[config.mk]
export PLATFORM = ihp-sg13g2
export DESIGN_NAME = io_uart_bridge
export DESIGN_NICKNAME = d
export VERILOG_FILES = /design/src/rtl/io_uart_bridge.sv
export SDC_FILE = /design/constraint.sdc
export NUM_CORES = 1
export LEC_CHECK = 0
export BUFFER_PORTS_ARGS = -buffer_cell sg13g2_buf_2
export CAP_MARGIN = 40
export CORE_ASPECT_RATIO = 1.1
export CORE_MARGIN = 17
export CORE_UTILIZATION = 30
export CTS_BUF_LIST = sg13g2_buf_2 sg13g2_buf_4 sg13g2_buf_8
export CTS_CLUSTER_DIAMETER = 200
export DETAILED_ROUTE_END_ITERATION = 8
export PLACE_DENSITY = 0.46
export SLEW_MARGIN = 20
export SYNTH_ARGS = -nofsm -noshare
export SYNTH_HDL_FRONTEND = slang
export SYNTH_SLANG_ARGS = --single-unit
[constraint.sdc]
create_clock -name clk -period 1.17 [get_ports clk]
set_input_delay 0.234 -clock clk [delete_from_list [all_inputs] [get_ports clk]]
set_output_delay 0.234 -clock clk [all_outputs]
set_load 0.02 [all_outputs]
[src/rtl/io_uart_bridge.sv]
`timescale 1ns/1ps
// io_uart_bridge
//   Byte-wide CPU-to-serial bridge: one UART transmitter (holding register
//   plus shift register) and one UART receiver with status flags. Frames are
//   8N1 (start 0, eight data bits LSB first, stop 1); every bit lasts
//   CLKS_PER_BIT clocks. CLKS_PER_BIT must be even and at least 4.
//
//   Ports
//     clk      system clock, all state changes on its rising edge
//     rst      asynchronous active-high reset
//     wr_stb   one-cycle write strobe, loads wr_data when tx_ready=1
//     wr_data  byte to transmit
//     rd_stb   one-cycle read acknowledge, clears rx_valid/overrun/frame_err
//     rd_data  last byte received
//     status   {4'b0, frame_err, overrun, rx_valid, tx_ready}
//     txd      registered serial output, idle high
//     rxd      serial input, asynchronous to clk
module io_uart_bridge #(
  parameter int CLKS_PER_BIT = 16
) (
  input  logic       clk,
  input  logic       rst,
  input  logic       wr_stb,
  input  logic [7:0] wr_data,
  input  logic       rd_stb,
  output logic [7:0] rd_data,
  output logic [7:0] status,
  output logic       txd,
  input  logic       rxd
);

  localparam int CNT_W = $clog2(CLKS_PER_BIT);
  localparam logic [CNT_W-1:0] BIT_END  = CNT_W'(CLKS_PER_BIT - 1);
  localparam logic [CNT_W-1:0] HALF_END = CNT_W'(CLKS_PER_BIT / 2 - 1);

  typedef enum logic [1:0] {TX_IDLE, TX_START, TX_DATA, TX_STOP} tx_state_t;
  typedef enum logic [2:0] {RX_IDLE, RX_START, RX_DATA, RX_STOP, RX_BREAK} rx_state_t;

  // ---------------- transmit path ----------------
  tx_state_t        r_tx_state, w_tx_state_nxt;
  logic [CNT_W-1:0] r_tx_cnt, w_tx_cnt_nxt;
  logic [2:0]       r_tx_bit, w_tx_bit_nxt;
  logic [7:0]       r_tx_shift, w_tx_shift_nxt;
  logic             r_txd, w_txd_nxt;
  logic [7:0]       r_hold;
  logic             r_hold_full;
  logic             w_tx_take;

  always_comb begin
    w_tx_state_nxt = r_tx_state;
    w_tx_cnt_nxt   = r_tx_cnt;
    w_tx_bit_nxt   = r_tx_bit;
    w_tx_shift_nxt = r_tx_shift;
    w_txd_nxt      = r_txd;
    w_tx_take      = 1'b0;
    case (r_tx_state)
      TX_IDLE: begin
        if (r_hold_full) begin
          w_tx_state_nxt = TX_START;
          w_tx_cnt_nxt   = '0;
          w_tx_shift_nxt = r_hold;
          w_txd_nxt      = 1'b0;
          w_tx_take      = 1'b1;
        end
      end
      TX_START: begin
        if (r_tx_cnt == BIT_END) begin
          w_tx_state_nxt = TX_DATA;
          w_tx_cnt_nxt   = '0;
          w_tx_bit_nxt   = '0;
          w_txd_nxt      = r_tx_shift[0];
        end else begin
          w_tx_cnt_nxt = r_tx_cnt + CNT_W'(1);
        end
      end
      TX_DATA: begin
        if (r_tx_cnt == BIT_END) begin
          w_tx_cnt_nxt = '0;
          if (r_tx_bit == 3'd7) begin
            w_tx_state_nxt = TX_STOP;
            w_txd_nxt      = 1'b1;
          end else begin
            // txd already shows bit 0 of the shifter; present the next one
            w_tx_bit_nxt   = r_tx_bit + 3'd1;
            w_tx_shift_nxt = r_tx_shift >> 1;
            w_txd_nxt      = r_tx_shift[1];
          end
        end else begin
          w_tx_cnt_nxt = r_tx_cnt + CNT_W'(1);
        end
      end
      TX_STOP: begin
        if (r_tx_cnt == BIT_END) begin
          w_tx_cnt_nxt = '0;
          if (r_hold_full) begin
            // back-to-back frame: no idle gap between stop and next start
            w_tx_state_nxt = TX_START;
            w_tx_shift_nxt = r_hold;
            w_txd_nxt      = 1'b0;
            w_tx_take      = 1'b1;
          end else begin
            w_tx_state_nxt = TX_IDLE;
            w_txd_nxt      = 1'b1;
          end
        end else begin
          w_tx_cnt_nxt = r_tx_cnt + CNT_W'(1);
        end
      end
      default: begin
        w_tx_state_nxt = TX_IDLE;
        w_txd_nxt      = 1'b1;
      end
    endcase
  end

  always_ff @(posedge clk or posedge rst) begin
    if (rst) begin
      r_tx_state  <= TX_IDLE;
      r_tx_cnt    <= '0;
      r_tx_bit    <= '0;
      r_txd       <= 1'b1;
      r_hold_full <= 1'b0;
    end else begin
      r_tx_state  <= w_tx_state_nxt;
      r_tx_cnt    <= w_tx_cnt_nxt;
      r_tx_bit    <= w_tx_bit_nxt;
      r_txd       <= w_txd_nxt;
      // a write is only accepted while empty, so load and take never collide
      r_hold_full <= (r_hold_full & ~w_tx_take) | (wr_stb & ~r_hold_full);
    end
  end

  // byte storage carries no reset: it is only read after being loaded
  always_ff @(posedge clk) begin
    r_tx_shift <= w_tx_shift_nxt;
    if (wr_stb && !r_hold_full) r_hold <= wr_data;
  end

  // ---------------- receive path ----------------
  logic             r_rx_s1, r_rx_s2;
  logic             w_rxd;
  rx_state_t        r_rx_state, w_rx_state_nxt;
  logic [CNT_W-1:0] r_rx_cnt, w_rx_cnt_nxt;
  logic [2:0]       r_rx_bit, w_rx_bit_nxt;
  logic [7:0]       r_rx_shift, w_rx_shift_nxt;
  logic             w_rx_done, w_rx_ferr;
  logic             r_rx_valid, r_overrun, r_frame_err;
  logic [7:0]       r_rd_data;

  assign w_rxd = r_rx_s2;

  always_comb begin
    w_rx_state_nxt = r_rx_state;
    w_rx_cnt_nxt   = r_rx_cnt;
    w_rx_bit_nxt   = r_rx_bit;
    w_rx_shift_nxt = r_rx_shift;
    w_rx_done      = 1'b0;
    w_rx_ferr      = 1'b0;
    case (r_rx_state)
      RX_IDLE: begin
        if (!w_rxd) begin
          w_rx_state_nxt = RX_START;
          w_rx_cnt_nxt   = '0;
        end
      end
      RX_START: begin
        // re-check at mid start bit; a line already back high was a glitch
        if (r_rx_cnt == HALF_END) begin
          w_rx_cnt_nxt   = '0;
          w_rx_bit_nxt   = '0;
          w_rx_state_nxt = w_rxd ? RX_IDLE : RX_DATA;
        end else begin
          w_rx_cnt_nxt = r_rx_cnt + CNT_W'(1);
        end
      end
      RX_DATA: begin
        if (r_rx_cnt == BIT_END) begin
          w_rx_cnt_nxt   = '0;
          w_rx_shift_nxt = {w_rxd, r_rx_shift[7:1]};
          if (r_rx_bit == 3'd7) w_rx_state_nxt = RX_STOP;
          else                  w_rx_bit_nxt   = r_rx_bit + 3'd1;
        end else begin
          w_rx_cnt_nxt = r_rx_cnt + CNT_W'(1);
        end
      end
      RX_STOP: begin
        if (r_rx_cnt == BIT_END) begin
          w_rx_cnt_nxt = '0;
          if (w_rxd) begin
            w_rx_done      = 1'b1;
            w_rx_state_nxt = RX_IDLE;
          end else begin
            // hold off until the line returns high before hunting again
            w_rx_ferr      = 1'b1;
            w_rx_state_nxt = RX_BREAK;
          end
        end else begin
          w_rx_cnt_nxt = r_rx_cnt + CNT_W'(1);
        end
      end
      RX_BREAK: begin
        if (w_rxd) w_rx_state_nxt = RX_IDLE;
      end
      default: w_rx_state_nxt = RX_IDLE;
    endcase
  end

  always_ff @(posedge clk or posedge rst) begin
    if (rst) begin
      r_rx_s1     <= 1'b1;
      r_rx_s2     <= 1'b1;
      r_rx_state  <= RX_IDLE;
      r_rx_cnt    <= '0;
      r_rx_bit    <= '0;
      r_rx_valid  <= 1'b0;
      r_overrun   <= 1'b0;
      r_frame_err <= 1'b0;
      r_rd_data   <= 8'h00;
    end else begin
      r_rx_s1     <= rxd;
      r_rx_s2     <= r_rx_s1;
      r_rx_state  <= w_rx_state_nxt;
      r_rx_cnt    <= w_rx_cnt_nxt;
      r_rx_bit    <= w_rx_bit_nxt;
      // a flag being set wins over a same-cycle clear; a read in the
      // completion cycle counts as consuming the old byte, so no overrun
      r_rx_valid  <= w_rx_done | (r_rx_valid & ~rd_stb);
      r_overrun   <= (w_rx_done & r_rx_valid & ~rd_stb) | (r_overrun & ~rd_stb);
      r_frame_err <= w_rx_ferr | (r_frame_err & ~rd_stb);
      if (w_rx_done) r_rd_data <= r_rx_shift;
    end
  end

  always_ff @(posedge clk) begin
    r_rx_shift <= w_rx_shift_nxt;
  end

  assign txd     = r_txd;
  assign rd_data = r_rd_data;
  assign status  = {4'b0000, r_frame_err, r_overrun, r_rx_valid, ~r_hold_full};

endmodule

# --- After elaboration in Yosys (flattened, before gate mapping) ---
# Cells that the tools add are included.
word_totals:
  input_bits: 13
  ff_bits: 58
  wordCells: 130
  output_inout_bits: 17
op_classes:
  n_bitwise: 14
  n_eq_ne: 25
  add_sub_neg: 4
  reduce_logical: 18
  muxes: 52
op_table:
  columns: ["cell", "n"]
  rows:
  - ["2-to-1 mux 3 bit", 13]
  - ["2-to-1 mux 8 bit", 4]
  - ["!= test 2 bit (second input constant)", 13]
  - ["one-hot mux 8 bit (3 select lines)", 1]
  - ["2-to-1 mux 4 bit", 5]
  - ["AND reduction 4 bit", 4]
  - ["2-to-1 mux 1 bit", 15]
  - ["one-hot mux 3 bit (5 select lines)", 1]
  - ["2-to-1 mux 2 bit", 6]
  - ["one-hot mux 3 bit (2 select lines)", 2]
  - ["one-hot mux 4 bit (3 select lines)", 1]
  - ["== test 3 bit (second input constant)", 3]
  - ["adder 4 x 1 -> 4 bit (second input constant)", 2]
  - ["== test 4 bit (second input constant)", 2]
  - ["one-hot mux 2 bit (4 select lines)", 1]
  - ["one-hot mux 4 bit (2 select lines)", 1]
  - ["AND 1 bit", 7]
  - ["adder 3 x 1 -> 3 bit (second input constant)", 2]
  - ["== test 3 x 2 -> 1 bit (second input constant)", 2]
  - ["AND reduction 6 bit", 1]
  - ["nonzero test 3 bit", 2]
  - ["AND reduction 5 bit", 1]
  - ["== test 2 bit (second input constant)", 2]
  - ["== test 4 x 3 -> 1 bit (second input constant)", 1]
  - ["14 further kinds", 21]

# --- Logic depth before layout (Yosys ltp) ---
# Gate-level depths: netlist of run 1.
logic_depth:
  ltp_word: 6
  depth_mapped: 7
  depth_no_buf: 5

# --- Least setup slack after synthesis of run 1 ---
# OpenSTA, ideal clock, no wires.
synth_timing:
  path_kind: "register to register"
  start: "register r_rx_cnt[3]"
  end: "register r_rd_data[0], in the netlist rd_data[0]"
  n_path_buf: 1
  period_less_slack_ns: 1.107
  path_stages_with_launch: 6
  required_ns: 1.048
  arrival_time_ns: 0.985
  path_slack_ns: 0.063
  setup_time_ns: 0.122
  path_cell_list: "dfrbpq_1 nand4_1 or2_1 nor2_1 buf_4 mux2_1"
synth_via:
  elab_chain_len: 3
synth_lines:
  columns: ["item", "line", "rtl"]
  rows:
  - ["start: declaration", "143", "logic [CNT_W-1:0] r_rx_cnt, w_rx_cnt_nxt;"]
  - ["start signal: assignment", "223", "r_rx_cnt <= w_rx_cnt_nxt;"]
  - ["== test 4 bit", "187", "if (r_rx_cnt == BIT_END) begin"]
  - ["2-to-1 mux 1 bit", "187", null]
  - ["2-to-1 mux 1 bit", "159", "case (r_rx_state)"]
  - ["end signal: assignment", "230", "if (w_rx_done) r_rd_data <= r_rx_shift;"]
  - ["end: declaration", "148", "logic [7:0] r_rd_data;"]
# No other way between the ends.
# A chain may end at the register's enable or synchronous reset.

# --- Worst setup path in the final report of run 1 ---
layout_timing:
  start: "register r_rx_cnt[2]"
  end: "register r_rd_data[3], in the netlist rd_data[3]"
# Same word-level chain as after synthesis.

==> flow_summary.json, run 1 <==
{
  "critical_path_required_ns": 1.38,
  "antenna_cells": 0,
  "finalSetupViolCount": 0,
  "core_um2": 16300,
  "antenna_left": 0,
  "synth.distinct_cells": 31,
  "rsz0062_at_grt": "true",
  "max_slew_margin": 0.899,
  "cts_tree": "built",
  "yosysWarningCount": 1,
  "path_cells": "nand4_1 -> or2_1 -> nor2_1 -> buf_8 -> mux2_1",
  "fill_cells": 1040,
  "synth_area_um2": 5020,
  "worstHoldStart": "rd_stb",
  "end_kind": "register",
  "fmax_mhz": 922,
  "cts_made_buffers": 17,
  "violations": "fanout limit",
  "drt_wl_total_mm": 7.27,
  "ios": 30,
  "synth-seq-area-share": 0.567,
  "drc": 0,
  "routedWlPerCell_um": 20.1,
  "syn2layout_area_growth_pct": 20.2,
  "clkLatencyLatePin_ns": 0.33,
  "syn_area_per_cell_um2": 19.0,
  "drv_fanout": 1,
  "min_period_ns": 1.08,
  "start_util": 0.308,
  "drive_gt1_frac": 0.149,
  "max-vdd-ir-drop_uv": 8730,
  "num_rows": 35,
  "tightest_slew_ns": 0.252,
  "die-area_um2": 26700,
  "r2r_slack_ns": 0.09,
  "grt_antenna_before_repair": 0,
  "grt_max_degree": 17,
  "postLayoutCellArea_um2": 6030,
  "powerDensity_nw_per_um2": 914,
  "hp-class": "input pin to register",
  "final_hold_viol_count": 0,
  "cts_htree_levels": 4,
  "min_to": "r_overrun$_DFF_PP0_",
  "place_area_um2": 5550,
  "clk_pin_slew_worst_paths_ns": 0.03,
  "avgViaCountPerCell": 5.41,
  "synth_cells": 264,
  "finalCritPeriodShare": 0.927,
  "cp-startpoint": "r_rx_cnt[2]$_DFFE_PP0P_",
  "firstDrtPassIters": 4,
  "worst_setup_path_start_kind": "register",
  "tap_cells": 0,
  "p_leak_nw": 667,
  "drtIter0Drc": 90,
  "die_w_um": 157,
  "grt_pass1_vias": 2095,
  "r2r_cells": 5,
  "dr_total_vias": 1958,
  "numPortBuffers": 25,
  "hpwl_mm": 5.37,
  "cts_sinks": 58,
  "die_y_um": 170,
  "post-place-ws_ns": 0.00459,
  "maxCapViolCount": 0,
  "fin_worst_skew_ns": 0.00325,
  "slowest_stage": "dfrbpq_1",
  "finalWorstSetupSlack_ns": 0.0859,
  "reg2reg_to": "rd_data[3]$_DFFE_PP0P_",
  "clockRootBuffer": "buf_4",
  "place_congestion": 0.472,
  "cts_buffer_depth": 2,
  "status": "finished, violations left",
  "place_inst": 333,
  "worstPathMaxFanout": 8,
  "grt_usage": 0.0395,
  "max_stage_delay_ns": 0.22,
  "grt_pass1_wl_mm": 11.8,
  "instances_no_fill": 362,
  "ys_seq_elements": 58,
  "fin_nets": 371,
  "reg2reg_from": "r_rx_cnt[2]$_DFFE_PP0P_",
  "hold_depth": 2,
  "cp.arrival_ns": 1.29,
  "critPathKind": "register to register",
  "grt_overflow": 0,
  "slew_violations": 0
}
[Yosys cell counts (all sizes together)]
library cell	count	area, um^2
a21o	7	88.9
a21oi	12	109
a221oi	2	29.0
a22oi	2	21.7
and2	4	36.3
and3	2	25.4
buf	18	191
dfrbpq	58	2840
inv	19	103
mux2	33	599
nand2	17	123
nand2b	6	59.9
nand3	11	99.8
nand3b	1	12.7
nand4	3	32.7
nor2	16	123
nor2b	3	30.8
nor3	10	90.7
nor4	1	10.9
o21ai	27	245
or2	3	27.2
or3	1	12.7
tiehi	1	7.26
tielo	1	7.26
xnor2	4	58.1
xor2	2	29.0
[registers in the layout (all words and copies together), names as in the netlist, 2 cells and up]
name	cells
r_rx_state	3
r_rx_cnt	4
r_tx_cnt	4
r_tx_shift	8
r_tx_bit	3
r_hold	8
rd_data	8
r_tx_state	2
r_rx_bit	3
r_rx_shift	8
[worst max-delay path by stage]
stage | end | cells past startpoint | slack, ns
after floorplan | rd_data[0]$_DFFE_PP0P_ | 5 | 0.06
after global placement | r_tx_shift[4]$_DFFE_PP_ | 6 | 0.02
after detailed placement | r_tx_shift[2]$_DFFE_PP_ | 6 | 0.005
after CTS | r_rx_state[0]$_DFFE_PP0P_ | 5 | 0.07
after global routing | r_tx_shift[2]$_DFFE_PP_ | 6 | -0.003
final | rd_data[3]$_DFFE_PP0P_ | 5 | 0.09
[area by class of cell]
type	instances	area [um^2]	area share
repair buffers	67	586	0.0972
tie cells	28	203	0.0337
clock buffers	17	392	0.0650
inverters	19	103	0.0172
flip-flops and latches	58	2840	0.472
multi-input cells	167	1870	0.310
clock inverters	6	32.7	0.00542
[placed cells by master, fill, tap and decap left out, types with 2 or more instances in the layout]
cell,instances
a21o_1,6
a21oi_1,12
a221oi_1,2
a22oi_1,2
and2_1,4
and3_1,2
buf_1,35
buf_2,28
buf_4,2
buf_8,18
dfrbpq_1,57
inv_1,25
mux2_1,33
nand2_1,17
nand2b_1,5
nand3_1,11
nand4_1,3
nor2_1,14
nor2_2,2
nor2b_1,2
nor3_1,10
o21ai_1,27
or2_1,3
tiehi,24
tielo,4
xnor2_1,4
xor2_1,2
[per-layer routing]
metal   wire, um  up-vias  global-route usage
Metal1         -     1105                   -
Metal2      3850      845              0.0894
Metal3      3340        8              0.0701
Metal4        80        0                   0
Metal5         0        -                   0
[worst max-delay path: cells and delay by family, from the launching register on]
kind	cells	cell delay [ns]
multiplexers	1	0.16
AND/OR/NAND/NOR	3	0.47
buffers and inverters	1	0.13
flip-flops	1	0.22
[cells by family (layout without fill, tap and decap cells)]
logic type             Yosys count  count (layout)  synth area share
AO/OA/AOI/OAI                   50              50            0.0984
XOR/XNOR                         6               6            0.0174
buffers and inverters           37             109            0.0586
flip-flops                      58              58             0.567
multiplexers                    33              33             0.119
other                            2              28           0.00289
AND/OR/NAND/NOR                 78              78             0.137
[metrics by stage]
step | util | power (mW) | TNS (ns) | hold slack [ns]
6_report | 0.371 | 5.51 | 0 | 0.0366
5_1_grt | 0.371 | 5.77 | -0.00277 | 0.00556
4_1_cts | 0.367 | 5.54 | 0 | 0.00401
3_5_place_dp | 0.341 | 3.91 | 0 | 0.185
3_3_place_gp | 0.341 | 3.90 | 0 | 0.185
2_1_floorplan | - | 3.73 | 0 | 0.184
[where the power goes]
part,internal [mW],switching (mW),total (mW)
logic,0.372,0.327,0.700
clock network,1.04,0.571,1.61
registers,3.05,0.149,3.20
[timing repair]
| action | in CTS | in global routing |
|---|---|---|
| endpoints found under the hold margin | 0 | 1 |
| pin swaps | 0 | 1 |
| resized for setup | 1 | 1 |
| setup endpoints to repair | 3 | 6 |
| setup buffers | 0 | 5 |
| hold buffers | 0 | 1 |
(Power assumes the default switching activity.)
==> run 2, diff against run 1 <==
REMOVE_ABC_BUFFERS = 1   (was unset)
==> flow_summary.json, run 2 (synthesis gave the netlist of run 1 again) <==
{
  "status": "finished, violations left",
  "violations": "fanout limit",
  "place_congestion": 0.466,
  "num_rows": 35,
  "critPathKind": "register to register",
  "fin_worst_skew_ns": 0.00359,
  "finalSetupViolCount": 0,
  "max-vdd-ir-drop_uv": 9190,
  "routedWlPerCell_um": 20.2,
  "p_leak_nw": 663,
  "cts_tree": "built",
  "fmax_mhz": 917,
  "clk_pin_slew_worst_paths_ns": 0.03,
  "die_w_um": 157,
  "final_hold_viol_count": 0,
  "grt_pass1_vias": 2068,
  "dr_total_vias": 1926,
  "place_area_um2": 5580,
  "drt_wl_total_mm": 7.32,
  "grt_max_degree": 17,
  "numPortBuffers": 25,
  "slew_violations": 0,
  "hp-class": "input pin to register",
  "postLayoutCellArea_um2": 6050,
  "grt_antenna_before_repair": 0,
  "r2r_cells": 7,
  "ios": 30,
  "die-area_um2": 26700,
  "core_um2": 16300,
  "powerDensity_nw_per_um2": 913,
  "finalCritPeriodShare": 0.932,
  "maxCapViolCount": 0,
  "clockRootBuffer": "buf_4",
  "tap_cells": 0,
  "cp-startpoint": "r_tx_cnt[2]$_DFFE_PP0P_",
  "cts_htree_levels": 4,
  "antenna_left": 0,
  "r2r_slack_ns": 0.08,
  "worstPathMaxFanout": 8,
  "drtIter0Drc": 69,
  "final_cell_mix": "dfrbpq_1, buf_1, mux2_1",
  "clkLatencyLatePin_ns": 0.33,
  "max_slew_margin": 0.895,
  "start_util": 0.308,
  "die_y_um": 170,
  "hpwl_mm": 5.43,
  "cp.arrival_ns": 1.30,
  "tightest_slew_ns": 0.263,
  "avgViaCountPerCell": 5.31,
  "min_period_ns": 1.09,
  "endpoint": "r_tx_shift[5]$_DFFE_PP_",
  "grt_usage": 0.0416,
  "drv_fanout": 1,
  "worst_setup_path_start_kind": "register",
  "antenna_cells": 0,
  "grt_overflow": 0,
  "fin_hold_ws_ns": 0.0351,
  "fin_nets": 372,
  "drive_gt1_frac": 0.163,
  "cts_sinks": 58,
  "firstDrtPassIters": 4,
  "end_kind": "register",
  "cts_buffer_depth": 2,
  "critical_path_required_ns": 1.38,
  "drc": 0,
  "reg2reg_to": "r_tx_shift[5]$_DFFE_PP_",
  "final_common_cell": "dfrbpq_1",
  "syn2layout_area_growth_pct": 20.7,
  "tns_ns": 0,
  "rsz0062_at_grt": "true",
  "cts_made_buffers": 17,
  "reg2reg_from": "r_tx_cnt[2]$_DFFE_PP0P_",
  "grt_pass1_wl_mm": 12.4
}
==> run 2: worst min path at each step <==
stage	depth (start not counted)	from	slack, ns	to
finish	2	rd_stb	0.04	r_overrun$_DFF_PP0_
CTS	2	rd_stb	0.02	r_overrun$_DFF_PP0_
global route	2	rd_stb	0.01	r_overrun$_DFF_PP0_
global placement	0	r_rx_s1$_DFF_PP1_	0.18	r_rx_s2$_DFF_PP1_
detailed placement	0	r_rx_s1$_DFF_PP1_	0.18	r_rx_s2$_DFF_PP1_
floorplan	0	r_rx_s1$_DFF_PP1_	0.18	r_rx_s2$_DFF_PP1_
==> run 2: repair_timing <==
item | CTS | global route
hold buffers | 1 | 0
setup buffers | 0 | 3
endpoints found under the hold margin | 1 | 0
resized for setup | 0 | 6
endpoints found under the setup margin | 0 | 18
==> run 2: area by class of cell <==
cell class	count	area (um^2)
Fill cell	1059	10200
Inverter	19	105
Clock inverter	6	32.7
Sequential cell	58	2850
Timing Repair Buffer	68	602
Multi-Input combinational cell	167	1870
Tie cell	28	203
Clock buffer	17	392
==> run 2: critical path: stages (launching register included) <==
cell,delay [ns]
dfrbpq_1,0.18
nand4_1,0.14
buf_2,0.12
nor2_2,0.05
a21o_1,0.12
a21o_1,0.12
buf_8,0.09
mux2_1,0.15
==> run 2: report_power, final <==
part / switching [mW] / total [mW] / internal (mW)
logic: 0.329 / 0.703 / 0.373
clock network: 0.583 / 1.63 / 1.04
registers: 0.146 / 3.20 / 3.05
==> run 2: stage by stage <==
stage               worst slack, ns  utilization  std cells  power, mW
finish                       0.0793        0.372        363       5.53
CTS                          0.0366        0.370        360       5.57
global placement             0.0704        0.343        336       3.91
detailed placement           0.0444        0.343        336       3.91
global route               -0.00564        0.372        363       5.81
floorplan                    -0.147            -        272       3.69
==> run 2: per-layer routing <==
layer | wire length, um | vias to the layer above | track usage
Metal5 | 0 | - | 0
Metal2 | 3860 | 805 | 0.0988
Metal4 | 32 | 0 | 0
Metal1 | - | 1110 | -
Metal3 | 3430 | 11 | 0.0702
==> run 3, diff against run 2 <==
CORE_UTILIZATION = 35   (was 30)
PLACE_DENSITY = 0.52   (was 0.46)
==> flow_summary.json, run 3 (synthesis gave the netlist of run 1 again) <==
{
  "cts_buffer_depth": 2,
  "die_w_um": 148,
  "cts_made_buffers": 17,
  "die-area_um2": 23600,
  "fill_cells": 857,
  "grt_usage": 0.0449,
  "slew_violations": 0,
  "num_rows": 32,
  "firstDrtPassIters": 4,
  "max-vdd-ir-drop_uv": 10300,
  "p_leak_nw": 512,
  "clk_pin_slew_worst_paths_ns": 0.03,
  "place_congestion": 0.479,
  "final_common_cell": "dfrbpq_1",
  "end_kind": "register",
  "core_um2": 13800,
  "final_hold_viol_count": 0,
  "antenna_left": 0,
  "max_slew_margin": 0.885,
  "critical_path_required_ns": 1.38,
  "syn2layout_area_growth_pct": 18.8,
  "worstPathMaxFanout": 8,
  "start_util": 0.364,
  "critPathKind": "register to register",
  "cts_htree_levels": 4,
  "worst_setup_path_start_kind": "register",
  "maxCapViolCount": 0,
  "regArea_um2": 2840,
  "rsz0062_at_grt": "false",
  "tightest_slew_ns": 0.288,
  "numPortBuffers": 25,
  "routedWlPerCell_um": 20.5,
  "finalWorstSetupSlack_ns": 0.0843,
  "avgViaCountPerCell": 5.43,
  "tap_cells": 0,
  "dr_total_vias": 1932,
  "grt_max_degree": 17,
  "ios": 30,
  "fin_total_pwr_mw": 5.49,
  "finalCritPeriodShare": 0.928,
  "violations": "fanout limit",
  "finalSetupViolCount": 0,
  "multi_input_area_um2": 1870,
  "fmax_mhz": 921,
  "fin_worst_skew_ns": 0.00260,
  "hp-class": "input pin to register",
  "grt_overflow": 0,
  "fin_nets": 365,
  "drive_gt1_frac": 0.146,
  "grt_antenna_before_repair": 0,
  "drt_wl_total_mm": 7.29,
  "drc": 0,
  "drv_fanout": 1,
  "cp.arrival_ns": 1.29,
  "final_cell_mix": "dfrbpq_1, mux2_1, buf_1",
  "hpwl_mm": 5.35,
  "postLayoutCellArea_um2": 5960,
  "clockRootBuffer": "buf_4",
  "tns_ns": 0,
  "clkLatencyLatePin_ns": 0.33,
  "cts_sinks": 58,
  "cts_hold_buffers": 0,
  "antenna_cells": 0,
  "grt_pass1_vias": 2002,
  "post-place-ws_ns": -0.0331,
  "grt_pass1_wl_mm": 12.0,
  "status": "finished, violations left",
  "drtIter0Drc": 107,
  "place_area_um2": 5510,
  "min_period_ns": 1.09,
  "r2r_slack_ns": 0.08,
  "die_y_um": 160,
  "powerDensity_nw_per_um2": 922,
  "cts_tree": "built"
}
## run 3: cell types whose count changed in the layout (fill, tap and decap cells not counted), sizes merged
| cell | before | now |
|---|---|---|
| buf | 84 | 78 |
| dlygate4sd3 | 1 | 0 |
## run 3: final timing paths
kind | cells after the start | to | startpoint
max in group asynchronous | 3 | rd_data[0]$_DFFE_PP0P_ | rst
min in group asynchronous | 2 | r_overrun$_DFF_PP0_ | rst
max | 6 | r_rx_state[0]$_DFFE_PP0P_ | r_rx_state[1]$_DFFE_PP0P_
min | 2 | r_rx_s1$_DFF_PP1_ | rxd
max reg2reg | 6 | r_rx_state[0]$_DFFE_PP0P_ | r_rx_state[1]$_DFFE_PP0P_
min reg2reg | 0 | r_rx_s2$_DFF_PP1_ | r_rx_s1$_DFF_PP1_
## run 3: repair_timing
item | 4_1_cts | 5_1_grt
gates resized for setup | 1 | 0
pin swaps | 0 | 2
setup buffers | 0 | 2
setup endpoints to repair | 7 | 8
## run 3: where the power goes
group | total [mW] | switching, mW | internal [mW]
combinational | 0.687 | 0.322 | 0.364
clock | 1.61 | 0.565 | 1.04
sequential | 3.20 | 0.153 | 3.05
total | 5.49 | 1.04 | 4.45
## run 3: routing by layer
| layer | vias up | wire, um | track usage |
|---|---|---|---|
| Metal3 | 14 | 3310 | 0.0733 |
| Metal2 | 817 | 3870 | 0.110 |
| Metal4 | 0 | 111 | 0 |
| Metal5 | - | 0 | 0 |
| Metal1 | 1101 | - | - |
## run 3: final cells by class
type,instances,share of cell area
tie,28,0.0341
sequential,58,0.477
inverter,19,0.0174
multi-input combinational,167,0.313
timing repair buffer,61,0.0868
clock inverter,6,0.00548
clock buffer,17,0.0658
## run 3: critical path, cell delays in order, from the launching register on
cell      delay, ns
dfrbpq_1       0.24
buf_1          0.11
nand2b_1       0.04
a21oi_1        0.06
a221oi_1       0.18
nor2b_2        0.17
mux2_1         0.16
## run 3: through the flow
stage	utilization	std cells	hold WS, ns
floorplan	-	272	0.184
global placement	0.401	331	0.184
detailed placement	0.401	331	0.187
CTS	0.432	354	0.0140
global route	0.433	356	0.00207
finish	0.433	356	0.0223
